**config.mk**
```make
export PLATFORM = ihp-sg13g2
export DESIGN_NAME = multicycle_controller_flat
export DESIGN_NICKNAME = d
export VERILOG_FILES = /design/src/rtl/cpu_ctrl_pkg.sv /design/src/rtl/multicycle_controller_if.sv /design/src/rtl/ctrl_opdecode.sv /design/src/rtl/multicycle_controller.sv /design/src/flat_wrapper.sv
export SDC_FILE = /design/constraint.sdc
export NUM_CORES = 1
export LEC_CHECK = 0
export ABC_AREA = 0
export BUFFER_PORTS_ARGS = -buffer_cell sg13g2_buf_4
export CORE_AREA = 18 18 81 84
export CTS_CLUSTER_DIAMETER = 200
export DETAILED_ROUTE_END_ITERATION = 16
export DIE_AREA = 0 0 99 102
export GPL_TIMING_DRIVEN = 0
export PLACE_DENSITY = 0.81
export SLEW_MARGIN = 20
export SYNTH_ARGS = -nofsm -noshare
export SYNTH_HDL_FRONTEND = slang
export SYNTH_HIERARCHICAL = 1
export SYNTH_SLANG_ARGS = --single-unit
```
**constraint.sdc**
```tcl
create_clock -name clk -period 1.91 [get_ports clk]
set_input_delay 0.191 -clock clk [delete_from_list [all_inputs] [get_ports clk]]
set_output_delay 0.191 -clock clk [all_outputs]
set_load 0.005 [all_outputs]
```
**src/rtl/cpu_ctrl_pkg.sv**
```systemverilog
// Shared types and encodings for the multi-cycle CPU control path.
// Used by multicycle_controller, ctrl_opdecode and the interface.
package cpu_ctrl_pkg;

    typedef enum logic [2:0] {
        ST_IDLE,
        ST_FETCH,
        ST_DECODE,
        ST_EXEC,
        ST_MEM,
        ST_WB,
        ST_HALT
    } state_e;

    typedef enum logic [2:0] {
        CLS_RTYPE,
        CLS_ADDI,
        CLS_LOAD,
        CLS_STORE,
        CLS_BRANCH,
        CLS_JUMP,
        CLS_HALT,
        CLS_ILLEGAL
    } iclass_e;

    localparam logic [3:0] OP_RTYPE = 4'h0;
    localparam logic [3:0] OP_ADDI  = 4'h1;
    localparam logic [3:0] OP_LW    = 4'h2;
    localparam logic [3:0] OP_SW    = 4'h3;
    localparam logic [3:0] OP_BEQ   = 4'h4;
    localparam logic [3:0] OP_BNE   = 4'h5;
    localparam logic [3:0] OP_J     = 4'h6;
    localparam logic [3:0] OP_HALT  = 4'hF;

    localparam logic [2:0] ALU_ADD   = 3'b000;
    localparam logic [2:0] ALU_SUB   = 3'b001;
    localparam logic [2:0] ALU_FUNCT = 3'b010;

    localparam logic [1:0] PC_INC = 2'b00;
    localparam logic [1:0] PC_BR  = 2'b01;
    localparam logic [1:0] PC_JMP = 2'b10;

endpackage

```
**src/rtl/multicycle_controller_if.sv**
```systemverilog
// Data-memory request/ready handshake between the controller and data memory.
// The controller holds mem_read/mem_write stable until it samples mem_ready=1 on a rising clk.
interface multicycle_controller_if;
    logic mem_read;
    logic mem_write;
    logic mem_ready;

    modport master (output mem_read, output mem_write, input mem_ready);
    modport slave  (input mem_read, input mem_write, output mem_ready);
endinterface

```
**src/rtl/ctrl_opdecode.sv**
```systemverilog
// Combinational opcode-to-instruction-class map for the control FSM.
module ctrl_opdecode
    import cpu_ctrl_pkg::*;
(
    input  logic [3:0] op_i,
    output iclass_e    cls_o
);

    always_comb begin
        cls_o = CLS_ILLEGAL;
        case (op_i)
            OP_RTYPE: cls_o = CLS_RTYPE;
            OP_ADDI:  cls_o = CLS_ADDI;
            OP_LW:    cls_o = CLS_LOAD;
            OP_SW:    cls_o = CLS_STORE;
            OP_BEQ:   cls_o = CLS_BRANCH;
            OP_BNE:   cls_o = CLS_BRANCH;
            OP_J:     cls_o = CLS_JUMP;
            OP_HALT:  cls_o = CLS_HALT;
            default:  cls_o = CLS_ILLEGAL;
        endcase
    end

endmodule

```
**src/rtl/multicycle_controller.sv**
```systemverilog
// Multi-cycle fetch/decode/execute/memory/writeback sequencer for the 16-bit CPU.
// Define MULTICYCLE_PERF_CNT_EN to build the 32-bit retired-instruction counter.
module multicycle_controller
    import cpu_ctrl_pkg::*;
(
    input  logic                           clk,
    input  logic                           rst,
    input  logic                           run,
    input  logic [3:0]                     opcode,
    input  logic                           zero,
    multicycle_controller_if.master        dmem,
    output logic                           ir_write,
    output logic                           pc_write,
    output logic [1:0]                     pc_src,
    output logic                           alu_src,
    output logic [2:0]                     alu_op,
    output logic                           reg_dst,
    output logic                           mem_to_reg,
    output logic                           reg_write,
    output logic                           halted,
    output logic                           illegal,
    output logic [31:0]                    retired,
    output state_e                         dbg_state
);

    state_e     state_q, state_d;
    logic [3:0] op_q, op_d;
    logic       illegal_q, illegal_d;
    logic       done;
    logic [3:0] dec_op;
    iclass_e    cls;

    // In DECODE the IR is fresh but op_q is not yet loaded, so classify the live opcode.
    assign dec_op = (state_q == ST_DECODE) ? opcode : op_q;

    ctrl_opdecode u_opdecode (
        .op_i  (dec_op),
        .cls_o (cls)
    );

    always_ff @(posedge clk or posedge rst) begin
        if (rst) begin
            state_q   <= ST_IDLE;
            op_q      <= 4'h0;
            illegal_q <= 1'b0;
        end else begin
            state_q   <= state_d;
            op_q      <= op_d;
            illegal_q <= illegal_d;
        end
    end

    always_comb begin
        state_d        = state_q;
        op_d           = op_q;
        illegal_d      = illegal_q;
        done           = 1'b0;
        ir_write       = 1'b0;
        pc_write       = 1'b0;
        pc_src         = PC_INC;
        alu_src        = 1'b0;
        alu_op         = ALU_ADD;
        reg_dst        = 1'b0;
        mem_to_reg     = 1'b0;
        reg_write      = 1'b0;
        halted         = 1'b0;
        dmem.mem_read  = 1'b0;
        dmem.mem_write = 1'b0;

        case (state_q)
            ST_IDLE: begin
                if (run) state_d = ST_FETCH;
            end
            ST_FETCH: begin
                ir_write = 1'b1;
                pc_write = 1'b1;
                pc_src   = PC_INC;
                state_d  = ST_DECODE;
            end
            ST_DECODE: begin
                op_d = opcode;
                case (cls)
                    CLS_JUMP: begin
                        pc_write = 1'b1;
                        pc_src   = PC_JMP;
                        done     = 1'b1;
                    end
                    CLS_HALT:    state_d = ST_HALT;
                    CLS_ILLEGAL: begin
                        state_d   = ST_HALT;
                        illegal_d = 1'b1;
                    end
                    default:     state_d = ST_EXEC;
                endcase
            end
            ST_EXEC: begin
                case (cls)
                    CLS_RTYPE: begin
                        alu_op  = ALU_FUNCT;
                        state_d = ST_WB;
                    end
                    CLS_ADDI: begin
                        alu_src = 1'b1;
                        state_d = ST_WB;
                    end
                    CLS_LOAD, CLS_STORE: begin
                        alu_src = 1'b1;
                        state_d = ST_MEM;
                    end
                    CLS_BRANCH: begin
                        alu_op   = ALU_SUB;
                        pc_src   = PC_BR;
                        pc_write = (op_q == OP_BNE) ? !zero : zero;
                        done     = 1'b1;
                    end
                    default: state_d = ST_IDLE;
                endcase
            end
            ST_MEM: begin
                // Address stays valid for the whole access, however long memory stalls.
                alu_src        = 1'b1;
                dmem.mem_read  = (cls == CLS_LOAD);
                dmem.mem_write = (cls == CLS_STORE);
                if (dmem.mem_ready) begin
                    if (cls == CLS_LOAD) state_d = ST_WB;
                    else                 done    = 1'b1;
                end
            end
            ST_WB: begin
                reg_write  = 1'b1;
                reg_dst    = (cls == CLS_RTYPE);
                mem_to_reg = (cls == CLS_LOAD);
                done       = 1'b1;
            end
            ST_HALT: begin
                halted = 1'b1;
            end
            default: state_d = ST_IDLE;
        endcase

        if (done) state_d = run ? ST_FETCH : ST_IDLE;
    end

    assign illegal   = illegal_q;
    assign dbg_state = state_q;

`ifdef MULTICYCLE_PERF_CNT_EN
    logic [31:0] retired_q, retired_d;

    assign retired_d = done ? retired_q + 32'd1 : retired_q;

    always_ff @(posedge clk or posedge rst) begin
        if (rst) retired_q <= 32'd0;
        else     retired_q <= retired_d;
    end

    assign retired = retired_q;
`else
    assign retired = 32'd0;
`endif

endmodule

```
**src/flat_wrapper.sv**
```systemverilog
// flat-port wrapper written by rule: the top's interface ports become plain ports
module multicycle_controller_flat import cpu_ctrl_pkg::*;
  (clk, rst, run, opcode, zero, ir_write, pc_write, pc_src, alu_src, alu_op, reg_dst, mem_to_reg, reg_write, halted, illegal, retired, dbg_state, dmem_mem_read, dmem_mem_write, dmem_mem_ready);
  multicycle_controller_if dmem_i ();
  input  logic clk;
  input  logic rst;
  input  logic run;
  input  logic [3:0] opcode;
  input  logic zero;
  output logic ir_write;
  output logic pc_write;
  output logic [1:0] pc_src;
  output logic alu_src;
  output logic [2:0] alu_op;
  output logic reg_dst;
  output logic mem_to_reg;
  output logic reg_write;
  output logic halted;
  output logic illegal;
  output logic [31:0] retired;
  output state_e dbg_state;
  output wire logic [$bits(dmem_i.mem_read)-1:0] dmem_mem_read;
  output wire logic [$bits(dmem_i.mem_write)-1:0] dmem_mem_write;
  input wire logic [$bits(dmem_i.mem_ready)-1:0] dmem_mem_ready;
  assign dmem_mem_read = dmem_i.mem_read;
  assign dmem_mem_write = dmem_i.mem_write;
  assign dmem_i.mem_ready = dmem_mem_ready;
  multicycle_controller u_core (.clk(clk), .rst(rst), .run(run), .opcode(opcode), .zero(zero), .dmem(dmem_i), .ir_write(ir_write), .pc_write(pc_write), .pc_src(pc_src), .alu_src(alu_src), .alu_op(alu_op), .reg_dst(reg_dst), .mem_to_reg(mem_to_reg), .reg_write(reg_write), .halted(halted), .illegal(illegal), .retired(retired), .dbg_state(dbg_state));
endmodule
```
**ihp-sg13g2_excerpts/config.mk**
```make
# Some lines of ihp-sg13g2/config.mk
# A value set with ?= is a default, which the design's own settings replace.
export DONT_USE_CELLS += \
sg13g2_lgcp_1 \
sg13g2_sighold \
sg13g2_slgcp_1 \
sg13g2_dfrbp_2
export MIN_ROUTING_LAYER    ?= Metal2
export MAX_ROUTING_LAYER    ?= Metal5
```
**ihp-sg13g2_excerpts/tech.lef**
```lef
# Some lines of ihp-sg13g2/lef/sg13g2_tech.lef
LAYER Metal1
  TYPE ROUTING ;
  DIRECTION HORIZONTAL ;
  PITCH 0.42 ;
  WIDTH 0.16 ;
END Metal1
LAYER Metal2
  TYPE ROUTING ;
  DIRECTION VERTICAL ;
  PITCH 0.48 ;
  WIDTH 0.20 ;
END Metal2
LAYER Metal3
  TYPE ROUTING ;
  DIRECTION HORIZONTAL ;
  PITCH 0.42 ;
  WIDTH 0.20 ;
END Metal3
LAYER Metal4
  TYPE ROUTING ;
  DIRECTION VERTICAL ;
  PITCH 0.48 ;
  WIDTH 0.20 ;
END Metal4
LAYER Metal5
  TYPE ROUTING ;
  DIRECTION HORIZONTAL ;
  PITCH 0.42 ;
  WIDTH 0.20 ;
END Metal5
# Some lines of ihp-sg13g2/lef/sg13g2_stdcell.lef
SITE CoreSite
  CLASS CORE ;
  SIZE 0.48 BY 3.78 ;
END CoreSite
```
**ihp-sg13g2_excerpts/setRC.tcl**
```tcl
# Some lines of ihp-sg13g2/setRC.tcl
# kohm/um and pF/um, for estimates until the routed wires are extracted.
set_layer_rc -layer Metal2 -resistance 2.53519E-03 -capacitance 1.69121E-04
set_layer_rc -layer Metal3 -resistance 1.54329E-03 -capacitance 1.82832E-04
set_layer_rc -layer Metal4 -resistance 6.31424E-04 -capacitance 1.66454E-04
set_layer_rc -layer Metal5 -resistance 6.84051E-04 -capacitance 8.57431E-05
set_wire_rc -signal -resistance 2.07259E-03 -capacitance 1.73072E-04
set_wire_rc -clock -resistance 2.48603E-03 -capacitance 1.44812E-04
```
**ihp-sg13g2_excerpts/cells.lib**
```liberty
/* Excerpt of the cell library that the flow read, with its values unchanged. Cells: for some kinds
   of gate, the type with the most instances after synthesis of run 1. Some cells of the worst setup
   path after layout of run 1 are included. Some of that path's arcs have their delay table, with
   only the index points near the path's slews and loads. Of an arc's conditions, only those that
   set its delay on the path are kept. Further tables are examples, with their first few index
   points only. Everything else is left out. */
/* ihp-sg13g2/lib/sg13g2_stdcell_typ_1p20V_25C.lib */
library (sg13g2_stdcell_typ_1p20V_25C) {
  delay_model : table_lookup;
  capacitive_load_unit (1,pf);
  leakage_power_unit : "1pW";
  time_unit : "1ns";
  voltage_unit : "1V";
  input_threshold_pct_fall : 50;
  input_threshold_pct_rise : 50;
  nom_temperature : 25;
  nom_voltage : 1.2;
  output_threshold_pct_fall : 50;
  output_threshold_pct_rise : 50;
  slew_lower_threshold_pct_fall : 20;
  slew_lower_threshold_pct_rise : 20;
  slew_upper_threshold_pct_fall : 80;
  slew_upper_threshold_pct_rise : 80;
  operating_conditions (sg13g2_stdcell_typ_1p20V_25C) {
    process : 1;
    temperature : 25;
    voltage : 1.2;
  }
  power_lut_template (POWER_7x7ds1) {
    variable_1 : input_transition_time;
    variable_2 : total_output_net_capacitance;
  }
  lu_table_template (TIMING_DELAY_7x7ds1) {
    variable_1 : input_net_transition;
    variable_2 : total_output_net_capacitance;
  }
  power_lut_template (passive_POWER_7x1ds1) {
    variable_1 : input_transition_time;
  }
  cell (sg13g2_a21o_1) {
    area : 12.7008;
    pin (X) {
      direction : "output";
      function : "((A1*A2)+B1)";
      timing () {
        related_pin : "A1";
        timing_sense : positive_unate;
        timing_type : combinational;
        when : "!B1";
        cell_fall (TIMING_DELAY_7x7ds1) {
          index_1 ("0.0186, 0.0966, 0.174");
          index_2 ("0.001, 0.0234");
          values ( \
            "0.0920313, 0.15567", \
            "0.121914, 0.18623", \
            "0.142003, 0.208081" \
          );
        }
      }
    }
    pin (A1) {
      direction : "input";
      capacitance : 0.00271758;
    }
    pin (A2) {
      direction : "input";
      capacitance : 0.00280734;
    }
    pin (B1) {
      direction : "input";
      capacitance : 0.00263163;
    }
  }
  cell (sg13g2_buf_1) {
    area : 7.2576;
    cell_leakage_power : 110.317;
    pin (X) {
      direction : "output";
      function : "A";
      internal_power () {
        related_pin : "A";
        rise_power (POWER_7x7ds1) {
          index_1 ("0.0186, 0.0966");
          index_2 ("0.001, 0.0234");
          values ( \
            "0.00571442, 0.00612442", \
            "0.00544305, 0.00577911" \
          );
        }
      }
    }
    pin (A) {
      direction : "input";
      capacitance : 0.00226339;
    }
  }
  cell (sg13g2_buf_8) {
    area : 23.5872;
    pin (X) {
      direction : "output";
      function : "A";
      timing () {
        related_pin : "A";
        timing_sense : positive_unate;
        timing_type : combinational;
        cell_fall (TIMING_DELAY_7x7ds1) {
          index_1 ("0.0186, 0.0966, 0.174");
          index_2 ("0.001, 0.1872");
          values ( \
            "0.0630408, 0.128584", \
            "0.100198, 0.166951", \
            "0.124937, 0.193854" \
          );
        }
      }
    }
    pin (A) {
      direction : "input";
      capacitance : 0.00856578;
    }
  }
  cell (sg13g2_dfrbpq_1) {
    area : 48.9888;
    cell_leakage_power : 510.516;
    pin (Q) {
      direction : "output";
      function : "IQ";
    }
    pin (CLK) {
      direction : "input";
      capacitance : 0.00276968;
      internal_power () {
        rise_power (passive_POWER_7x1ds1) {
          index_1 ("0.0186, 0.0966, 0.174");
          values ( \
            "0.0110468, 0.0106605, 0.0106869" \
          );
        }
      }
    }
    pin (D) {
      direction : "input";
      capacitance : 0.00141962;
    }
    pin (RESET_B) {
      direction : "input";
      capacitance : 0.00508666;
    }
    ff (IQ,IQN) {
      clear : "RESET_B'";
      clocked_on : "CLK";
      next_state : "D";
    }
  }
  cell (sg13g2_nand2b_1) {
    area : 9.072;
    pin (Y) {
      direction : "output";
      function : "!(!A_N*B)";
      timing () {
        related_pin : "A_N";
        timing_sense : positive_unate;
        timing_type : combinational;
        cell_fall (TIMING_DELAY_7x7ds1) {
          index_1 ("0.0966, 0.174");
          index_2 ("0.001, 0.0234, 0.039");
          values ( \
            "0.0948581, 0.191487, 0.25572", \
            "0.11484, 0.211766, 0.276001" \
          );
        }
      }
    }
    pin (A_N) {
      direction : "input";
      capacitance : 0.00224218;
    }
    pin (B) {
      direction : "input";
      capacitance : 0.00302537;
    }
  }
  cell (sg13g2_nor4_1) {
    area : 10.8864;
    cell_leakage_power : 99.7618;
    pin (Y) {
      direction : "output";
      function : "!(A+B+C+D)";
    }
    pin (A) {
      direction : "input";
      capacitance : 0.00298675;
    }
    pin (B) {
      direction : "input";
      capacitance : 0.003003;
    }
    pin (C) {
      direction : "input";
      capacitance : 0.00297233;
    }
    pin (D) {
      direction : "input";
      capacitance : 0.00283259;
    }
  }
  cell (sg13g2_nor4_2) {
    area : 21.7728;
    pin (Y) {
      direction : "output";
      function : "!(A+B+C+D)";
      timing () {
        related_pin : "B";
        timing_sense : negative_unate;
        timing_type : combinational;
        cell_rise (TIMING_DELAY_7x7ds1) {
          index_1 ("0.0186, 0.0966, 0.174");
          index_2 ("0.001, 0.0468, 0.078");
          values ( \
            "0.106402, 0.381209, 0.565723", \
            "0.131772, 0.407908, 0.592791", \
            "0.148284, 0.429142, 0.614416" \
          );
        }
      }
    }
    pin (A) {
      direction : "input";
      capacitance : 0.00575888;
    }
    pin (B) {
      direction : "input";
      capacitance : 0.00571716;
    }
    pin (C) {
      direction : "input";
      capacitance : 0.00567206;
    }
    pin (D) {
      direction : "input";
      capacitance : 0.00553397;
    }
  }
  cell (sg13g2_o21ai_1) {
    area : 9.072;
    cell_leakage_power : 126.64;
    pin (Y) {
      direction : "output";
      function : "!((A1+A2)*B1)";
      timing () {
        related_pin : "B1";
        timing_sense : negative_unate;
        timing_type : combinational;
        when : "(!A1 * A2)";
        cell_rise (TIMING_DELAY_7x7ds1) {
          index_1 ("0.0186, 0.0966");
          index_2 ("0.001, 0.0234");
          values ( \
            "0.0262113, 0.103863", \
            "0.049992, 0.147256" \
          );
        }
      }
    }
    pin (A1) {
      direction : "input";
      capacitance : 0.00337155;
    }
    pin (A2) {
      direction : "input";
      capacitance : 0.0033406;
    }
    pin (B1) {
      direction : "input";
      capacitance : 0.00320963;
    }
  }
}
```
# [Use of the excerpt's cells after synthesis of run 1]
[synth_cell_usage] lib_cell="buf_1" count=34 area_um2=246.8
[synth_cell_usage] lib_cell="nor4_1" count=9 area_um2=98.0
[synth_cell_usage] lib_cell="dfrbpq_1" count=8 area_um2=391.9
[synth_cell_usage] lib_cell="o21ai_1" count=8 area_um2=72.6
[synth_cell_usage] lib_cell="nand2b_1" count=6 area_um2=54.4
[synth_cell_usage] lib_cell="buf_8" count=3 area_um2=70.8
[synth_cell_usage] lib_cell="a21o_1" count=3 area_um2=38.1
[synth_cell_usage] lib_cell="other types (20)" count=49 area_um2=471.7
[synth_cell_usage] lib_cell="all cells" count=120 area_um2=1444.3

# [Worst setup path after layout of run 1, arc by arc]
# With extracted wires. A load is pins plus wire; the timer also models wire resistance, so a delay can differ from the table's value at that load.
[layout_launch] kind="reg-to-output" launch_clock_arrival_ns=0.1574
[layout_path_arcs] lib_cell="dfrbpq_2" arc="CLK -> Q" edges="rise -> rise" input_wire_delay_ns=0.0000 input_slew_ns=0.0504 fanout=3 output_load_pF=0.0109 cell_delay_ns=0.1982 t_out_ns=0.3556
[layout_path_arcs] lib_cell="nor2b_2" arc="B_N -> Y" edges="rise -> rise" input_wire_delay_ns=0.0001 input_slew_ns=0.0363 fanout=2 output_load_pF=0.0094 cell_delay_ns=0.1120 t_out_ns=0.4678
[layout_path_arcs] lib_cell="nor2b_2" arc="B_N -> Y" edges="rise -> rise" input_wire_delay_ns=0.0002 input_slew_ns=0.0606 fanout=5 output_load_pF=0.0259 cell_delay_ns=0.1724 t_out_ns=0.6403
[layout_path_arcs] lib_cell="buf_2" arc="A -> X" edges="rise -> rise" input_wire_delay_ns=0.0004 input_slew_ns=0.1213 fanout=3 output_load_pF=0.0137 cell_delay_ns=0.1210 t_out_ns=0.7617
[layout_path_arcs] lib_cell="o21ai_1" arc="A2 -> Y" edges="rise -> fall" input_wire_delay_ns=0.0002 input_slew_ns=0.0419 fanout=4 output_load_pF=0.0150 cell_delay_ns=0.1073 t_out_ns=0.8692
[layout_path_arcs] lib_cell="nand2b_1" arc="A_N -> Y" edges="fall -> fall" input_wire_delay_ns=0.0003 input_slew_ns=0.1039 fanout=1 output_load_pF=0.0034 cell_delay_ns=0.1069 t_out_ns=0.9764
[layout_path_arcs] lib_cell="a21o_1" arc="A1 -> X" edges="fall -> fall" input_wire_delay_ns=0.0000 input_slew_ns=0.0555 fanout=2 output_load_pF=0.0125 cell_delay_ns=0.1390 t_out_ns=1.1154
[layout_path_arcs] lib_cell="buf_8" arc="A -> X" edges="fall -> fall" input_wire_delay_ns=0.0001 input_slew_ns=0.0545 fanout=4 output_load_pF=0.0198 cell_delay_ns=0.0868 t_out_ns=1.2023
[layout_path_arcs] lib_cell="or2_1" arc="B -> X" edges="fall -> fall" input_wire_delay_ns=0.0002 input_slew_ns=0.0239 fanout=2 output_load_pF=0.0127 cell_delay_ns=0.1220 t_out_ns=1.3244
[layout_path_arcs] lib_cell="nor4_2" arc="B -> Y" edges="fall -> rise" input_wire_delay_ns=0.0002 input_slew_ns=0.0552 fanout=2 output_load_pF=0.0099 cell_delay_ns=0.1720 t_out_ns=1.4967
[layout_path_arcs] lib_cell="nor2_1" arc="B -> Y" edges="rise -> fall" input_wire_delay_ns=0.0002 input_slew_ns=0.1457 fanout=1 output_load_pF=0.0037 cell_delay_ns=0.0615 t_out_ns=1.5584
[layout_path_arcs] lib_cell="o21ai_1" arc="B1 -> Y" edges="fall -> rise" input_wire_delay_ns=0.0000 input_slew_ns=0.0448 fanout=1 output_load_pF=0.0044 cell_delay_ns=0.0469 t_out_ns=1.6052
[layout_path_arcs] lib_cell="buf_4" arc="A -> X" edges="rise -> rise" input_wire_delay_ns=0.0000 input_slew_ns=0.0833 fanout=1 output_load_pF=0.0075 cell_delay_ns=0.1108 t_out_ns=1.7161
[layout_path_end] arrival_ns=1.7162 required_time_ns=1.7190 path_slack_ns=0.0028

==> metrics.yaml, run 1 <==
status: "complete, no violations"
gr-usage-all-layers_pct: 5.20
die_area_um2: 10100
maxSlewViolCount: 0
pwr_density_cell_nw_per_um2: 640
grt_antenna_before_repair: 0
initial_core_util_pct: 36.0
synth_cells: 120
path_clk_slew_ns: 0.05
drive_above_1_share_pct: 26.0
globalRoutemetal2Util_pct: 13.1
fin_ws_ns: 0.00284
cts_hold_buffers: 0
grt_first_pass_wirelength_mm: 5.77
final.min_clock_period_ns: 1.91
bufs_on_longest_clock_path: 2
fin_cells: 208
cp-start-kind: "register"
route.detailed.drc: 0
drt_first_pass_iters: 4
timing.final.crit_share_pct: 99.9
die_height_um: 102
synth_sequential_area_ratio_pct: 27.1
root_cell_of_the_clock_tree: "buf_2"
dpl.cell_count: 183
cts_tree: "done"
number_of_core_rows: 17
clkLatencyLatePin_ns: 0.16
num_antenna_cells: 0
required_ns: 1.72
detailedRoute.firstIterationViolations: 43
route.detailed.wl_per_inst_um: 19.0
timing.critical_path.buf_inv: 3
synthesis.area_um2: 1440
max_cap_viol_count: 0
num_io_pins: 59
drt-metal2-wl_mm: 2.14
tapCellCount: 0
netlist_top_cells_area: "dfrbpq_1, buf_1, nor4_1, o21ai_1, buf_8"
crit_fanout: 5
max_slew.worst_pin.slew_ns: 0.223
maxClockFrequency_mhz: 524
tritoncts.num_buffers: 3
number_of_global_route_vias_before_repair: 938
total_power_mw: 1.53
worstHoldStart: "opcode[0]"
pin_count_of_the_biggest_net_entering_global_routing: 9
fanout_violations: 0
netlist.top_cell.by_area: "dfrbpq_1"
crit_start: "u_core/dbg_state[1]"
setup-violations-final: 0
coreArea_um2: 4010
metal4RoutedLength_um: 124
nNetsFinal: 219
postSynth.topFlopCell: "dfrbpq_1"
total_leakage_power_nw: 115
most_crowded_layer_after_global_routing: "Metal2"
yosysTopAreaCellShare_pct: 27.1
metal4_usage_pct: 0.141
slew_headroom_pct: 91.1
reg2reg_from: "u_core/dbg_state[1]"
drtAntennaViolNets: 0
worst_ep_arrival_time_ns: 1.72
vdd_drop_max_mv: 4.52
clkSinkCount: 8
crit_path_class: "reg -> out"
slowest_stage: "dfrbpq_2"
ctsHtreeMaxLevel: 1
placement.io_buffers: 25
dpl_ws_ns: -0.213
groute.layer.metal3.usage_pct: 8.10
yosysUniqueCellTypes: 27
synthesized_area_per_cell_um2: 12.0
yosys_warnings: 5
timing.clock.skew_ns: 0.00826
cp_cell_sequence: "nor2b_2 > nor2b_2 > buf_2 > o21ai_1 > nand2b_1 > a21o_1 > buf_8 > or2_1 > nor4_2 > nor2_1 > o21ai_1 > buf_4"
place.gp.congestion: 0.530
detail_route.wirelength_mm: 3.96
detailroute.wirelength.metal3_mm: 1.70
horizontal_die_dimension_um: 99
critical_path.top_delay_family: "simple AND/OR/NAND/NOR gates"
min_path_type: "in -> reg"
grt_remaining_overflow: 0
ys_seq_elements: 8
endpoint_kind: "primary output"
total_vias_in_the_final_route: 913
grt_setup_unrepaired: "true"
timing.critical_path.slowest_cell_delay_ns: 0.20
finalHoldViolCount: 0
finalCoreUtilization_pct: 59.5
routed_via_density: 4.39
detailed_place_hpwl_mm: 3.05
area_growth_pct: 65.2
[path summary, 6_finish.rpt]
check	cells past startpoint	slack, ns	to
max in group asynchronous	2	1.46	u_core/op_q[0]
worst max-delay path	12	0.003	pc_write
worst min register to register	1	0.29	u_core/illegal
min in group asynchronous	2	0.42	u_core/dbg_state[1]
worst min-delay path	3	0.27	u_core/op_q[0]
worst max register to register	14	0.21	u_core/dbg_state[2]
[worst reg2reg max path: cells and delay by family (launching register included)]
| kind | cells | stage delay, ns |
|---|---|---|
| muxes | 1 | 0.09 |
| DFF | 1 | 0.20 |
| and+or+nand+nor | 6 | 0.63 |
| AOI/OAI and AO/OA | 3 | 0.26 |
| buffers and inverters | 4 | 0.38 |
[kinds of logic after synthesis]
kind of cell / after synthesis / share of synthesized area [%]
XOR/XNOR: 2 / 2.01
other: 1 / 0.503
buffers and inverters: 47 / 26.9
AO/OA/AOI/OAI: 14 / 9.92
flip-flops: 8 / 27.1
multiplexers: 3 / 3.77
AND/OR/NAND/NOR: 45 / 29.8
[final cells by class]
class                   instances  area (um2)
inverters                       7        43.5
multi-input cells              64         720
repair buffers                 56         655
tie cells                      33         240
plain buffers                  37         303
clock buffers                   3        27.2
flip-flops and latches          8         397
fillers                       244        1620
[repair_timing]
| action | 4_1_cts | 5_1_grt |
|---|---|---|
| endpoints found under the setup margin | 10 | 10 |
| resized for setup | 17 | 8 |
| pin swaps | 8 | 7 |
| setup buffers | 15 | 10 |
[per-stage QoR]
step | setup TNS, ns | hold WS (ns) | area [um2]
after floorplan | 0 | 0.271 | 1680
after global placement | -0.100 | 0.277 | 2040
after detailed placement | -0.502 | 0.280 | 2080
after CTS | 0 | 0.269 | 2260
after global routing | -1.16 | 0.262 | 2390
final | 0 | 0.273 | 2390
[routing by layer]
layer	up-vias	share of wire, %
Metal5	-	0
Metal4	0	3.1
Metal3	20	43
Metal2	378	54
Metal1	515	-
[cell usage after synthesis (2+ instances only)]
| library cell | count |
|---|---|
| or3_1 | 2 |
| nor4_1 | 9 |
| nand2b_1 | 6 |
| mux2_1 | 3 |
| or2_1 | 2 |
| buf_8 | 3 |
| buf_2 | 2 |
| nor2_1 | 5 |
| o21ai_1 | 8 |
| a21oi_1 | 2 |
| nand2_1 | 4 |
| nand3_1 | 2 |
| buf_1 | 34 |
| a21o_1 | 3 |
| nor2b_1 | 3 |
| inv_1 | 7 |
| nor3_1 | 3 |
| dfrbpq_1 | 8 |
| xnor2_1 | 2 |
| and2_1 | 4 |
| nor2b_2 | 2 |
[cells in the final DEF (no fill, tap or decap), types with 2 or more instances in the layout]
master    instances
nand3_1           2
tielo            33
nand2_1           2
nor4_2            4
buf_8             5
or2_1             2
dfrbpq_1          5
mux2_1            2
and2_1            4
nor2_1            4
nand2b_1          6
nor2b_2           2
a21o_1            3
a21oi_1           2
nor4_1            5
nand2_2           2
dfrbpq_2          3
buf_2             6
or3_1             2
buf_1            58
inv_1             6
xnor2_1           2
buf_4            27
nor3_1            2
o21ai_1           8
nor2b_1           3
[registers in the layout (all words and copies together), names as in the netlist]
signal / cells
u_core/dbg_state: 3
u_core/op_q: 4
u_core/illegal: 1
[power by group]
part           switching (mW)  total [mW]  internal (mW)
clock network          0.0350      0.0661         0.0310
registers              0.0287       0.371          0.342
logic                   0.508        1.09          0.583
Power figures use the tool's default switching activity.
==> inputs of run 2 (changes only) <==
BUFFER_PORTS_ARGS = unset   (was -buffer_cell sg13g2_buf_4)
DONT_BUFFER_PORTS = 1   (was unset)
PLACE_DENSITY = 0.63   (was 0.81)
==> metrics.yaml, run 2 (same netlist as run 1, synthesis figures left out) <==
timing.critical_path.buf_inv: 8  # was 3
num_io_pins: 59  # unchanged
timing.clock.skew_ns: 0.000857  # was 0.00826 ns
area_growth_pct: 46.0  # was 65.2%
finalHoldViolCount: 0  # unchanged
required_ns: 1.95  # was 1.72 ns
cpMostUsedCell: "buf_1"
number_of_core_rows: 17  # unchanged
maxClockFrequency_mhz: 502  # was 524 MHz
detail_route.wirelength_mm: 3.95  # was 3.96 mm
total_leakage_power_nw: 127  # was 115 nW
failed_checks: "setup timing"
vdd_drop_max_mv: 5.05  # was 4.52 mV
number_of_flip_flops_in_the_largest_register: 4  # unchanged
cp_cell_sequence: "buf_8 > nor2b_2 > nor2b_2 > buf_2 > nand2_2 > o21ai_1 > nand2b_1 > a21o_1 > buf_8 > or2_1 > buf_1 > buf_1 > buf_1 > buf_1 > buf_2 > or3_1 > a21o_1"  # was nor2b_2 > nor2b_2 > buf_2 > o21ai_1 > nand2b_1 > a21o_1 > buf_8 > or2_1 > nor4_2 > nor2_1 > o21ai_1 > buf_4
grt_remaining_overflow: 0  # unchanged
number_of_global_route_vias_before_repair: 849  # was 938
grt_setup_unrepaired: "true"  # unchanged
cp-start-kind: "register"  # unchanged
slowest_stage: "dfrbpq_2"  # unchanged
bufs_on_longest_clock_path: 2  # unchanged
layout_commonest_cell: "buf_1"  # unchanged
final.min_clock_period_ns: 1.99  # was 1.91 ns
coreArea_um2: 4010  # unchanged
total_vias_in_the_final_route: 903  # was 913
horizontal_die_dimension_um: 99  # unchanged
fanout_violations: 0  # unchanged
dpl.cell_count: 158  # was 183
crit_fanout: 6  # was 5
drtAntennaViolNets: 0  # unchanged
initial_core_util_pct: 36.0  # unchanged
die_height_um: 102  # unchanged
drt-metal2-wl_mm: 2.11  # was 2.14 mm
maxSlewViolCount: 0  # unchanged
drive_above_1_share_pct: 18.0  # was 26.0%
placement.io_buffers: 0  # was 25
metal4RoutedLength_um: 71  # was 124 um
max_slew.worst_pin.slew_ns: 0.286  # was 0.223 ns
regMostFlops: "u_core/op_q"  # unchanged
fin_cells: 194  # was 208
routed_via_density: 4.65  # was 4.39
detailedRoute.firstIterationViolations: 56  # was 43
cts_tree: "done"  # unchanged
ctsHtreeMaxLevel: 1  # unchanged
fin_ws_ns: -0.0821  # was 0.00284 ns
most-common-layout-cells: "buf_1, tielo, buf_2"  # was buf_1, tielo, buf_4
drt_first_pass_iters: 4  # unchanged
gr-usage-all-layers_pct: 5.15  # was 5.20%
grt_first_pass_wirelength_mm: 5.73  # was 5.77 mm
path_clk_slew_ns: 0.05  # about the same
timing.final.crit_share_pct: 104  # was 99.9%
die_area_um2: 10100  # unchanged
pwr_density_cell_nw_per_um2: 708  # was 640 nW/um2
tritoncts.num_buffers: 3  # unchanged
clkLatencyLatePin_ns: 0.15  # was 0.16 ns
root_cell_of_the_clock_tree: "buf_2"  # unchanged
fillers: 251  # was 244
worst_ep_arrival_time_ns: 2.03  # was 1.72 ns
min_path_type: "in -> reg"  # unchanged
timing.critical_path.slowest_cell_delay_ns: 0.21  # was 0.20 ns
nNetsFinal: 205  # was 219
cts_hold_buffers: 0  # unchanged
grt_antenna_before_repair: 0  # unchanged
max_cap_viol_count: 0  # unchanged
detailroute.wirelength.metal3_mm: 1.77  # was 1.70 mm
route.detailed.drc: 0  # unchanged
num_antenna_cells: 0  # unchanged
tapCellCount: 0  # unchanged
detailed_place_hpwl_mm: 2.90  # was 3.05 mm
place.gp.congestion: 0.546  # was 0.530
pin_count_of_the_biggest_net_entering_global_routing: 9  # unchanged
endpoint_kind: "register"  # was primary output
slew_headroom_pct: 88.6  # was 91.1%
clkSinkCount: 8  # unchanged
critical_path.top_delay_family: "simple AND/OR/NAND/NOR gates"  # unchanged
final_hold_slack_ns: 0.210  # was 0.273 ns
crit_path_class: "reg -> reg"  # was reg -> out
route.detailed.wl_per_inst_um: 20.4  # was 19.0 um
status: "finished, violations left"  # was complete, no violations
setup-violations-final: 7  # was 0
-- run 2: changes by cell type in the layout (fill, tap and decap cells not counted), moves of 2 or more --
cell      change
dfrbpq_1      +2
dfrbpq_2      -2
buf_1         +7
buf_4        -26
buf_2         +6
-- run 2: final timing paths --
check	start	to	slack, ns	cells after the start
worst max-delay path	u_core/dbg_state[1]	u_core/dbg_state[1]	-0.08	17
worst min-delay path	opcode[1]	u_core/op_q[1]	0.21	1
worst max register to register	u_core/dbg_state[1]	u_core/dbg_state[1]	-0.08	17
worst min register to register	u_core/illegal	u_core/illegal	0.30	1
max in group asynchronous	rst	u_core/op_q[2]	1.52	1
min in group asynchronous	rst	u_core/dbg_state[1]	0.37	1
-- run 2: worst register-to-register path, stage delays in order, from the launching register on --
cell and delay, ns:
dfrbpq_2 0.21, buf_8 0.07, nor2b_2 0.10, nor2b_2 0.16
buf_2 0.11, nand2_2 0.05, o21ai_1 0.12, nand2b_1 0.12
a21o_1 0.16, buf_8 0.09, or2_1 0.11, buf_1 0.07
buf_1 0.06, buf_1 0.07, buf_1 0.06, buf_2 0.08
or3_1 0.13, a21o_1 0.11
-- run 2: stage by stage --
stage                     total power [mW]  area, um2  setup slack, ns  TNS [ns]  util [%]
final                                 1.49       2110          -0.0821    -0.297      52.6
after global routing                  1.61       2110           -0.213     -1.50      52.6
after CTS                             1.34       1950           -0.121    -0.409      48.6
after detailed placement              1.05       1720           -0.428     -2.11      42.9
after global placement                1.01       1680          -0.0902   -0.0902      41.8
after floorplan                      0.912       1680            0.207         0         -
-- run 2: power breakdown --
group / internal [mW] / switching, mW
sequential: 0.339 / 0.0375
combinational: 0.533 / 0.518
clock: 0.0310 / 0.0334
total: 0.903 / 0.589
-- run 2: what timing repair did --
item | 4_1_cts | 5_1_grt
pin swaps | 7 | 14
endpoints found under the setup margin | 13 | 12
setup buffers | 12 | 26
gates resized for setup | 20 | 13
-- run 2: layout make-up --
class                      instances  area, um2  area share (%)
inverter                           7       43.5            2.07
tie                               33        240            11.4
sequential                         8        394            18.7
timing repair buffer              40        327            15.5
multi-input combinational         64        742            35.2
buffer                            39        336            15.9
clock buffer                       3       27.2            1.29
-- run 2: metal layers --
metal | vias to the layer above | global-route usage, % | part of all wire [%]
Metal4 | 0 | 0 | 1.8
Metal5 | - | 0 | 0
Metal1 | 482 | - | -
Metal3 | 22 | 8.36 | 45
Metal2 | 399 | 12.6 | 53
